<file path="config.mk">
export PLATFORM = ihp-sg13g2
export DESIGN_NAME = ripemd160_msg_feeder
export DESIGN_NICKNAME = d
export VERILOG_FILES = /design/src/rtl/ripemd160_pkg.sv /design/src/rtl/ripemd160_pad_unit.sv /design/src/rtl/ripemd160_msg_feeder.sv
export SDC_FILE = /design/constraint.sdc
export NUM_CORES = 2
export LEC_CHECK = 0
export BUFFER_PORTS_ARGS = -buffer_cell sg13g2_buf_4
export CAP_MARGIN = 20
export CORE_ASPECT_RATIO = 1.75
export CORE_MARGIN = 25
export CORE_UTILIZATION = 55
export CTS_CLUSTER_DIAMETER = 40
export DETAILED_ROUTE_END_ITERATION = 8
export PLACE_DENSITY = 0.84
export SYNTH_ARGS = -nofsm -noshare
export SYNTH_HDL_FRONTEND = slang
export SYNTH_HIERARCHICAL = 1
export SYNTH_SLANG_ARGS = --single-unit
</file>
<file path="constraint.sdc">
create_clock -name clk -period 4.7 [get_ports clk]
set_clock_uncertainty 0.2 [all_clocks]
set_input_delay 0.47 -clock clk [delete_from_list [all_inputs] [get_ports clk]]
set_output_delay 0.47 -clock clk [all_outputs]
set_load 0.01 [all_outputs]
</file>
<file path="src/rtl/ripemd160_pkg.sv">
`default_nettype none
// ---------------------------------------------------------------------------
// ripemd160_pkg: shared constants, FSM state and pad-mode types for the feeder.
// Revision: 1.0
// ---------------------------------------------------------------------------
package ripemd160_pkg;

    localparam int         BLOCK_BYTES = 64;
    localparam int         LEN_OFFSET  = 56;
    localparam logic [7:0] PAD_BYTE    = 8'h80;
    localparam int         DIGEST_W    = 160;
    localparam int         BLOCK_W     = BLOCK_BYTES * 8;

    typedef enum logic [2:0] {
        ST_FILL     = 3'd0,
        ST_ISSUE    = 3'd1,
        ST_GUARD    = 3'd2,
        ST_WAIT_RDY = 3'd3,
        ST_XTRA     = 3'd4,
        ST_WAIT_DIG = 3'd5
    } state_t;

    typedef enum logic [1:0] {
        PAD_NONE      = 2'd0,
        PAD_FINAL     = 2'd1,
        PAD_EXTRA80   = 2'd2,
        PAD_EXTRAZERO = 2'd3
    } pad_mode_t;

endpackage
`default_nettype wire

</file>
<file path="src/rtl/ripemd160_pad_unit.sv">
`default_nettype none
// ---------------------------------------------------------------------------
// ripemd160_pad_unit: combinational padding of a 512-bit little-endian block.
// Revision: 1.0
// ---------------------------------------------------------------------------
module ripemd160_pad_unit
    import ripemd160_pkg::*;
(
    input  logic [BLOCK_W-1:0] blk_in,
    input  logic [6:0]         n,
    input  logic [63:0]        bitlen,
    input  pad_mode_t          mode,
    output logic [BLOCK_W-1:0] blk_out
);

    int n_i;

    always_comb begin
        n_i     = int'(n);
        blk_out = blk_in;
        if (mode == PAD_FINAL) begin
            for (int i = 0; i < BLOCK_BYTES; i++) begin
                if (i == n_i) begin
                    blk_out[8*i +: 8] = PAD_BYTE;
                end else if (i > n_i) begin
                    blk_out[8*i +: 8] = 8'h00;
                end
            end
            // The length only fits when the marker landed before the length field.
            if (n_i < LEN_OFFSET) begin
                blk_out[8*LEN_OFFSET +: 64] = bitlen;
            end
        end else if (mode == PAD_EXTRA80 || mode == PAD_EXTRAZERO) begin
            blk_out                     = '0;
            blk_out[8*LEN_OFFSET +: 64] = bitlen;
            if (mode == PAD_EXTRA80) begin
                blk_out[7:0] = PAD_BYTE;
            end
        end
    end

endmodule
`default_nettype wire

</file>
<file path="src/rtl/ripemd160_msg_feeder.sv">
`default_nettype none
// ---------------------------------------------------------------------------
// ripemd160_msg_feeder: byte stream -> padded blocks -> RIPEMD-160 core; captures digest.
// Define RIPEMD_FEEDER_DBUF_EN for a second buffer that overlaps filling with issue.
// Revision: 1.0
// ---------------------------------------------------------------------------
module ripemd160_msg_feeder
    import ripemd160_pkg::*;
#(
    parameter int LEN_W = 64
) (
    input  logic                clk,
    input  logic                reset_n,
    input  logic [7:0]          in_data,
    input  logic                in_valid,
    input  logic                in_last,
    output logic                in_ready,
    input  logic                core_ready,
    output logic                core_init,
    output logic                core_next,
    output logic [BLOCK_W-1:0]  core_block,
    input  logic [DIGEST_W-1:0] core_digest,
    input  logic                core_digest_valid,
    output logic [DIGEST_W-1:0] digest,
    output logic                digest_valid,
    output logic                busy
);

    state_t             state;
    state_t             state_nxt;
    logic [5:0]         idx;
    logic [6:0]         n_cnt;
    logic [LEN_W-1:0]   bitlen;
    logic [LEN_W-1:0]   bitlen_inc;
    logic [63:0]        len64;
    logic               extra_pend;
    logic               extra80;
    logic               final_blk;
    logic               first_pend;
    logic               init_q;
    logic               next_q;
    logic               busy_q;
    logic               digest_valid_q;
    logic [DIGEST_W-1:0] digest_q;
    logic               accept;
    logic               blk_done;
    logic               more;
    logic [BLOCK_W-1:0] cur_blk;
    logic [BLOCK_W-1:0] wr_blk;
    logic [BLOCK_W-1:0] pad_out;
    pad_mode_t          pad_mode;

    assign accept     = in_valid && in_ready;
    assign blk_done   = in_last || (idx == 6'd63);
    assign n_cnt      = {1'b0, idx} + 7'd1;
    assign bitlen_inc = bitlen + LEN_W'(8);

`ifdef RIPEMD_FEEDER_DBUF_EN
    logic [BLOCK_W-1:0] blk_q [2];
    logic [1:0]         full;
    logic               wr_sel;
    logic               rd_sel;

    assign cur_blk    = blk_q[wr_sel];
    assign core_block = blk_q[rd_sel];
    assign more       = full[~rd_sel];

    // Fill side and issue side each own one pointer; XTRA borrows the fill pointer.
    always_ff @(posedge clk or negedge reset_n) begin
        if (!reset_n) begin
            blk_q[0] <= '0;
            blk_q[1] <= '0;
            full     <= 2'b00;
            wr_sel   <= 1'b0;
            rd_sel   <= 1'b0;
        end else begin
            if (accept) begin
                blk_q[wr_sel] <= pad_out;
                if (blk_done) begin
                    full[wr_sel] <= 1'b1;
                    wr_sel       <= ~wr_sel;
                end
            end
            if (state == ST_XTRA) begin
                blk_q[wr_sel] <= pad_out;
                full[wr_sel]  <= 1'b1;
                wr_sel        <= ~wr_sel;
            end
            if (state == ST_WAIT_RDY && core_ready) begin
                full[rd_sel] <= 1'b0;
                rd_sel       <= ~rd_sel;
            end
        end
    end
`else
    logic [BLOCK_W-1:0] blk_q;

    assign cur_blk    = blk_q;
    assign core_block = blk_q;
    assign more       = 1'b0;

    always_ff @(posedge clk or negedge reset_n) begin
        if (!reset_n) begin
            blk_q <= '0;
        end else if (accept || state == ST_XTRA) begin
            blk_q <= pad_out;
        end
    end
`endif

    always_comb begin
        wr_blk                   = cur_blk;
        wr_blk[{idx, 3'b000} +: 8] = in_data;
    end

    always_comb begin
        len64 = '0;
        len64[LEN_W-1:0] = (state == ST_XTRA) ? bitlen : bitlen_inc;
    end

    always_comb begin
        if (state == ST_XTRA) begin
            pad_mode = extra80 ? PAD_EXTRA80 : PAD_EXTRAZERO;
        end else if (in_last && idx != 6'd63) begin
            pad_mode = PAD_FINAL;
        end else begin
            pad_mode = PAD_NONE;
        end
    end

    ripemd160_pad_unit u_pad (
        .blk_in  (wr_blk),
        .n       (n_cnt),
        .bitlen  (len64),
        .mode    (pad_mode),
        .blk_out (pad_out)
    );

    always_ff @(posedge clk or negedge reset_n) begin
        if (!reset_n) begin
            state <= ST_FILL;
        end else begin
            state <= state_nxt;
        end
    end

    always_comb begin
        state_nxt = state;
        case (state)
            ST_FILL: begin
`ifdef RIPEMD_FEEDER_DBUF_EN
                if (full[rd_sel]) state_nxt = ST_ISSUE;
`else
                if (accept && blk_done) state_nxt = ST_ISSUE;
`endif
            end
            ST_ISSUE:    if (core_ready) state_nxt = ST_GUARD;
            ST_GUARD:    state_nxt = ST_WAIT_RDY;
            ST_WAIT_RDY: begin
                if (core_ready) begin
                    if (more)            state_nxt = ST_FILL;
                    else if (extra_pend) state_nxt = ST_XTRA;
                    else if (final_blk)  state_nxt = ST_WAIT_DIG;
                    else                 state_nxt = ST_FILL;
                end
            end
            ST_XTRA:     state_nxt = ST_ISSUE;
            ST_WAIT_DIG: if (core_digest_valid) state_nxt = ST_FILL;
            default:     state_nxt = ST_FILL;
        endcase
    end

    always_comb begin
`ifdef RIPEMD_FEEDER_DBUF_EN
        in_ready = !full[wr_sel] && !final_blk && !extra_pend;
`else
        in_ready = (state == ST_FILL);
`endif
        core_init    = init_q;
        core_next    = next_q;
        digest       = digest_q;
        digest_valid = digest_valid_q;
        busy         = busy_q;
    end

    always_ff @(posedge clk or negedge reset_n) begin
        if (!reset_n) begin
            idx            <= '0;
            bitlen         <= '0;
            extra_pend     <= 1'b0;
            extra80        <= 1'b0;
            final_blk      <= 1'b0;
            first_pend     <= 1'b1;
            init_q         <= 1'b0;
            next_q         <= 1'b0;
            busy_q         <= 1'b0;
            digest_valid_q <= 1'b0;
            digest_q       <= '0;
        end else begin
            init_q <= 1'b0;
            next_q <= 1'b0;
            if (accept) begin
                idx    <= idx + 6'd1;
                bitlen <= bitlen_inc;
                busy_q <= 1'b1;
                if (!busy_q) digest_valid_q <= 1'b0;
                if (in_last) begin
                    if (n_cnt < 7'(LEN_OFFSET)) begin
                        final_blk <= 1'b1;
                    end else begin
                        extra_pend <= 1'b1;
                        extra80    <= (idx == 6'd63);
                    end
                end
            end
            // Registered pulse lands in GUARD, where the core samples it.
            if (state == ST_ISSUE && core_ready) begin
                init_q     <= first_pend;
                next_q     <= !first_pend;
                first_pend <= 1'b0;
            end
            if (state == ST_XTRA) begin
                extra_pend <= 1'b0;
                final_blk  <= 1'b1;
            end
            if (state == ST_WAIT_DIG && core_digest_valid) begin
                digest_q       <= core_digest;
                digest_valid_q <= 1'b1;
                bitlen         <= '0;
                idx            <= '0;
                final_blk      <= 1'b0;
                busy_q         <= 1'b0;
                first_pend     <= 1'b1;
            end
        end
    end

endmodule
`default_nettype wire

</file>
* Word-level counts from Yosys, hierarchy flattened
Cells that the tools add are included.
** Word-level totals
- Register bits :: 753
- Word-level logic and storage cells :: 352
- Input bits :: 174
- Output and inout port bits :: 677
** Cells by class
- Shifts and indexed selects :: 2
- Eq/ne operators :: 79
- Muxes and demuxes :: 165
- Bitwise gates (word level) :: 1
- Magnitude comparators :: 65
- Reduce and logical (&&, ||, !) cells :: 23
- Add/subtract/negate cells :: 4
** Operators with widths (number)
- $mux 512 :: 2
- $mux 8 :: 128
- $bwmux 512 :: 1
- $shift 8x11->512 const A :: 1
- $shiftx 8x11->512 :: 1
- $mux 64 :: 4
- $eq 7x7->1 const A :: 32
- $gt 6x7->1 const A :: 32
- $eq 6x7->1 const A :: 16
- $gt 5x7->1 const A :: 16
- $add 64x4->64 const B :: 1
- $eq 5x7->1 const A :: 8
- $gt 4x7->1 const A :: 8
- $eq 4x7->1 const A :: 4
- $gt 3x7->1 const A :: 4
- $mux 1 :: 20
- $mux 3 :: 6
- $pmux 3 s6 :: 1
- $eq 3x7->1 const A :: 2
- $gt 2x7->1 const A :: 2
- $lt 7x6->1 const B :: 2
- $mux 6 :: 2
- $neg 9->11 :: 1
- $reduce_and 3->1 :: 3
- other kinds (24) :: 42

* Longest topological paths before layout
- Depth after elaboration :: 8
- Depth in mapped cells :: 19

* Modules after synthesis
The synthesis kept the hierarchy.
** By module, submodules not included
- ripemd160_msg_feeder :: instances 1, cells each 3382, area each 68317.3 um^2
- ripemd160_pad_unit :: instances 1, cells each 962, area each 9081.0 um^2

* Worst setup path after synthesis
No wires, ideal clock.
- Kind :: reg-to-reg
- From :: register idx[4]
- To :: register blk_q[488] (netlist: core_block[488])
- Setup time :: 0.118 ns
- Setup slack :: 2.567 ns
- Stages on the path, launching flop included :: 20
- Data arrival time :: 1.815 ns
- Period minus slack after synthesis :: 2.133 ns
- Data required time :: 4.382 ns
- Path through :: dfrbpq_1 > buf_2 > buf_2 > and3_1 > buf_1 > nand2_1 > buf_1 > nand3_1 > o21ai_1 > buf_8 > nand2b_1 > buf_4 > a22oi_1 > buf_2 > a21oi_1 > buf_4 > o21ai_1 > buf_4 > o21ai_1 > mux2_1
** On the way
- Longest elaborated chain between the ends :: 8
** Ends and longest elaborated chain
- from (decl) :: line ripemd160_msg_feeder.sv:31 : logic [5:0] idx;
- from (signal assigned) :: line ripemd160_msg_feeder.sv:203 : idx <= idx + 6'd1;
- $ne 6x6->1 (*) :: line ripemd160_msg_feeder.sv:124 : end else if (in_last && idx != 6'd63) begin
- $logic_and 1x1->1 (*) :: line ripemd160_msg_feeder.sv:124
- $mux 1 (*) :: line ripemd160_msg_feeder.sv:124
- $mux 2 (*) :: line ripemd160_msg_feeder.sv:122 : if (state == ST_XTRA) begin
- named net pad_mode[0] :: line ripemd160_msg_feeder.sv:51 : pad_mode_t pad_mode;
- $eq 2x2->1 :: line ripemd160_pad_unit.sv:33 : end else if (mode == PAD_EXTRA80 || mode == PAD_EXTRAZERO) begin
- $logic_or 1x1->1 :: line ripemd160_pad_unit.sv:33
- $mux 512 :: line ripemd160_pad_unit.sv:33
- $mux 512 (*) :: line ripemd160_pad_unit.sv:21 : if (mode == PAD_FINAL) begin
- named net pad_out[488] :: line ripemd160_msg_feeder.sv:50 : logic [BLOCK_W-1:0] pad_out;
- to (signal assigned) :: line ripemd160_msg_feeder.sv:106 : blk_q <= pad_out;
- to (decl) :: line ripemd160_msg_feeder.sv:96 : logic [BLOCK_W-1:0] blk_q;
The timed path passes the listed nets; every way through them passes the cells marked *.
A chain may end at the register's enable or synchronous reset.

* Final worst setup path
- From :: register idx[3]
- To :: register blk_q[116] (netlist: core_block[116])
** RTL lines
- $neg 9->11 (*) :: line ripemd160_msg_feeder.sv:113 : wr_blk[{idx, 3'b000} +: 8] = in_data;
- $shiftx 8x11->512 or $shift 8x11->512 (tied branches) :: line ripemd160_msg_feeder.sv:113
- $bwmux 512 (*) :: line ripemd160_msg_feeder.sv:113
- named net wr_blk[116] :: line ripemd160_msg_feeder.sv:49 : logic [BLOCK_W-1:0] wr_blk;
- $mux 8 :: line ripemd160_pad_unit.sv:25 : end else if (i > n_i) begin
- $mux 8 :: line ripemd160_pad_unit.sv:23 : if (i == n_i) begin
- $mux 512 (*) :: line ripemd160_pad_unit.sv:21
- named net pad_out[116] :: line ripemd160_msg_feeder.sv:50
Marked as above.

==> results.py <==
metrics = {
    "global_routing": {
        "grt_max_degree": 17,
        "track_usage_pct": 15.6,
        "grt_pass1_vias": 35432,
        "gr-total-overflow": 0,
        "grt_antenna_before_repair": 0,
        "grt_pass1_wl_mm": 314,
    },
    "placed_design": {
        "gp_congestion": 0.647,
        "placed_area_um2": 88000,
        "post-dp-hpwl_mm": 181,
        "portBuffers": 850,
    },
    "hold_path": {
        "hold_path.class": "reg -> reg",
    },
    "synthesis": {
        "synth_ff_type": "dfrbpq_1",
        "netlist_area_um2": 77400,
        "yosys_warnings": 4,
        "yosysUniqueCellTypes": 39,
        "syn_area_per_cell_um2": 17.8,
        "synth_seq_area_share_pct": 47.5,
        "synth_seq_cells": 750,
        "syn_inst": 4344,
    },
    "setup_path": {
        "r2r_end": "core_block[116]",
        "timing.rr.start": "idx[3]",
        "worstPathMaxFanout": 8,
        "path_common_cell": "buf_1",
        "cp-endpoint": "core_block[116]",
        "r2r_cells": 12,
        "path_class": "reg -> reg",
        "crit_start": "idx[3]",
        "r2r_slack_ns": 1.54,
        "cp_slowest_cell": "xnor2_1",
        "cp.required_ns": 4.74,
        "critPathMaxStageDelay_ns": 0.39,
        "cp.arrival_ns": 3.20,
        "critical_path.startpoint_type": "flop",
        "end_kind": "flop",
        "crit_chain": "buf_1 > nor4_2 > xnor2_1 > buf_1 > nor2b_1 > nand2_1 > buf_1 > buf_1 > buf_1 > o21ai_1 > and2_1 > mux2_1",
    },
    "power_and_ir_drop": {
        "power_leakage_nw": 3600,
        "peakVddDrop_mv": 8.82,
        "powerDensity_nw_per_um2": 244,
    },
    "floorplan": {
        "dieHeight_um": 546,
        "coreArea_um2": 139000,
        "initial_core_util_pct": 55.7,
        "dieArea_um2": 182000,
        "taps": 0,
        "num_io_pins": 851,
        "num_rows": 130,
        "die_x_um": 334,
    },
    "outcome": {
        "status": "finished with violations",
        "violations": "fanout limit",
    },
    "finish": {
        "design_area_um2": 95200,
        "syn2layout_area_growth_pct": 23.0,
        "num_antenna_cells": 0,
        "final_nets": 5488,
        "fillers": 6050,
        "drive_gt1_share_pct": 20.6,
    },
    "timing": {
        "hold_violations": 0,
        "grt_setup_unrepaired": "no",
        "setup_tns_ns": 0,
        "max_slew_margin_pct": 67.1,
        "timing.final.crit_share_pct": 67.2,
        "drv_slew": 0,
        "drv_fanout": 1,
        "final-setup-viol-count": 0,
        "period_minus_slack_ns": 3.16,
        "fmax_mhz": 316,
        "hold_slack_ns": 0.0837,
        "worstMarginPinSlew_ns": 0.824,
    },
    "detailed_routing": {
        "first_iter_violations": 3491,
        "avgRoutedWirePerCell_um": 42.4,
        "drt_wl_total_mm": 228,
        "postRouteAntennaNets": 0,
        "num_vias": 37133,
        "drcViolationCount": 0,
        "first_pass_iters": 5,
        "via_per_inst": 6.92,
    },
    "cts": {
        "htreeDepth": 4,
        "clock_path_buffers": 3,
        "clock_sinks": 750,
        "post-cts-setup-buffer-count": 0,
        "clk_latency_ns": 0.37,
        "clk_pin_slew_ns": 0.02,
        "cts-root-buf": "buf_16",
        "numCtsBuffers": 128,
        "cts_tree": "done",
    },
    "flow_run": {
        "maxCapViolations": 0,
    },
}
[what timing repair did]
action / in CTS / in global routing
hold endpoints to repair: 2 / 29
hold buffers: 2 / 29
gates resized for setup: 0 / 0
[worst max-delay path: cells and delay by family (launching register included)]
family / cells / cell delay, ns
xor+xnor: 1 / 0.39
mux: 1 / 0.09
compound gates: 1 / 0.12
flops: 1 / 0.22
simple gates: 4 / 1.00
buf+inv: 5 / 1.02
[cell type report]
type                    count  area (µm²)  area share (%)
clock inverters            36         258           0.271
clock buffers             147        6410            6.73
multi-input cells        3015       35200            37.0
flip-flops and latches    750       36700            38.6
repair buffers           1306       16000            16.8
inverters                 110         602           0.633
tie cells                   3        21.8          0.0229
[through the flow]
stage	utilization (%)	setup slack [ns]	cells	total power, mW
5_1_grt	68.5	1.43	5367	23.9
2_1_floorplan	-	2.57	4346	14.1
3_5_place_dp	63.4	1.64	5153	16.6
3_3_place_gp	63.4	1.75	5153	16.5
4_1_cts	68.2	1.67	5338	23.1
6_report	68.5	1.54	5367	23.2
[logic make-up (layout without fill, tap and decap cells)]
group                  after synthesis  in the layout  share of synthesized area (%)
AO/OA/AOI/OAI                      655            655                           8.28
XOR/XNOR                            70             70                           1.31
buffers and inverters              578           1599                           7.05
flip-flops                         750            750                           47.5
multiplexers                       861            861                           20.2
other                                1              3                        0.00938
AND/OR/NAND/NOR                   1429           1429                           15.7
[cells in the final DEF (no fill, tap or decap), types with 10 or more instances in the layout]
master,instances
mux2_1,861
buf_4,852
dfrbpq_1,750
nand2_1,577
o21ai_1,464
and2_1,417
buf_1,411
buf_16,135
inv_1,124
nor2_1,115
nand3_1,88
xnor2_1,63
a22oi_1,57
a21oi_1,53
nor2b_1,43
a21o_1,41
nand4_1,39
a21oi_2,35
dlygate4sd3_1,31
nor3_1,25
nand2b_1,22
and3_1,18
nor2_2,17
or2_1,16
inv_2,15
buf_8,12
buf_2,12
nor4_1,11
and4_1,10
[where the power goes]
part | switching (mW) | internal [mW]
Sequential | 0.588 | 10.2
Clock | 2.13 | 4.39
Combinational | 3.17 | 2.76
[per-layer routing]
metal | global-route usage [%] | wire [µm] | share of wire [%]
Metal5 | 0 | 314 | 0.14
Metal4 | 2.03 | 19900 | 8.7
Metal3 | 25.3 | 104000 | 46
Metal2 | 36.4 | 103000 | 45
[worst min path at each step]
stage                            to            from  depth (start not counted)
after floorplan           core_init      first_pend                          1
after global placement    core_init      first_pend                          1
after detailed placement  core_init      first_pend                          1
after CTS                 digest[5]  core_digest[5]                          2
after global routing      digest[9]  core_digest[9]                          2
final                     core_init      first_pend                          1
[flip-flops by register name (all words and copies together), names as in the netlist, 3 cells and up]
| signal | cells |
|---|---|
| core_block | 512 |
| bitlen | 61 |
| digest | 160 |
| idx | 6 |
| state | 3 |
[synth_stat cells, types with 5 or more instances]
cell type  count  area [µm²]
and3_1        18         229
inv_1        108         588
a221oi_1       5        72.6
a21oi_1       53         481
mux2_1       861       15600
nor2_2        17         185
a21oi_2       35         508
nor4_2         7         152
or2_1         16         145
o21ai_1      464        4210
and2_1       417        3780
nand2b_1      22         200
nor3_2         5        81.6
nor3_1        25         227
xnor2_1       63         914
dfrbpq_1     750       36700
a21o_1        41         521
nand3_1       88         798
nand4_1       39         425
nor2b_1       43         390
nor4_1        11         120
nor2_1       115         835
buf_2        244        2210
and4_1        10         145
xor2_1         7         102
nand2_1      577        4190
buf_4         54         784
buf_1        136         987
nand3b_1       7        88.9
buf_8         31         731
a22oi_1       57         618
Power figures use the tool's default switching activity.
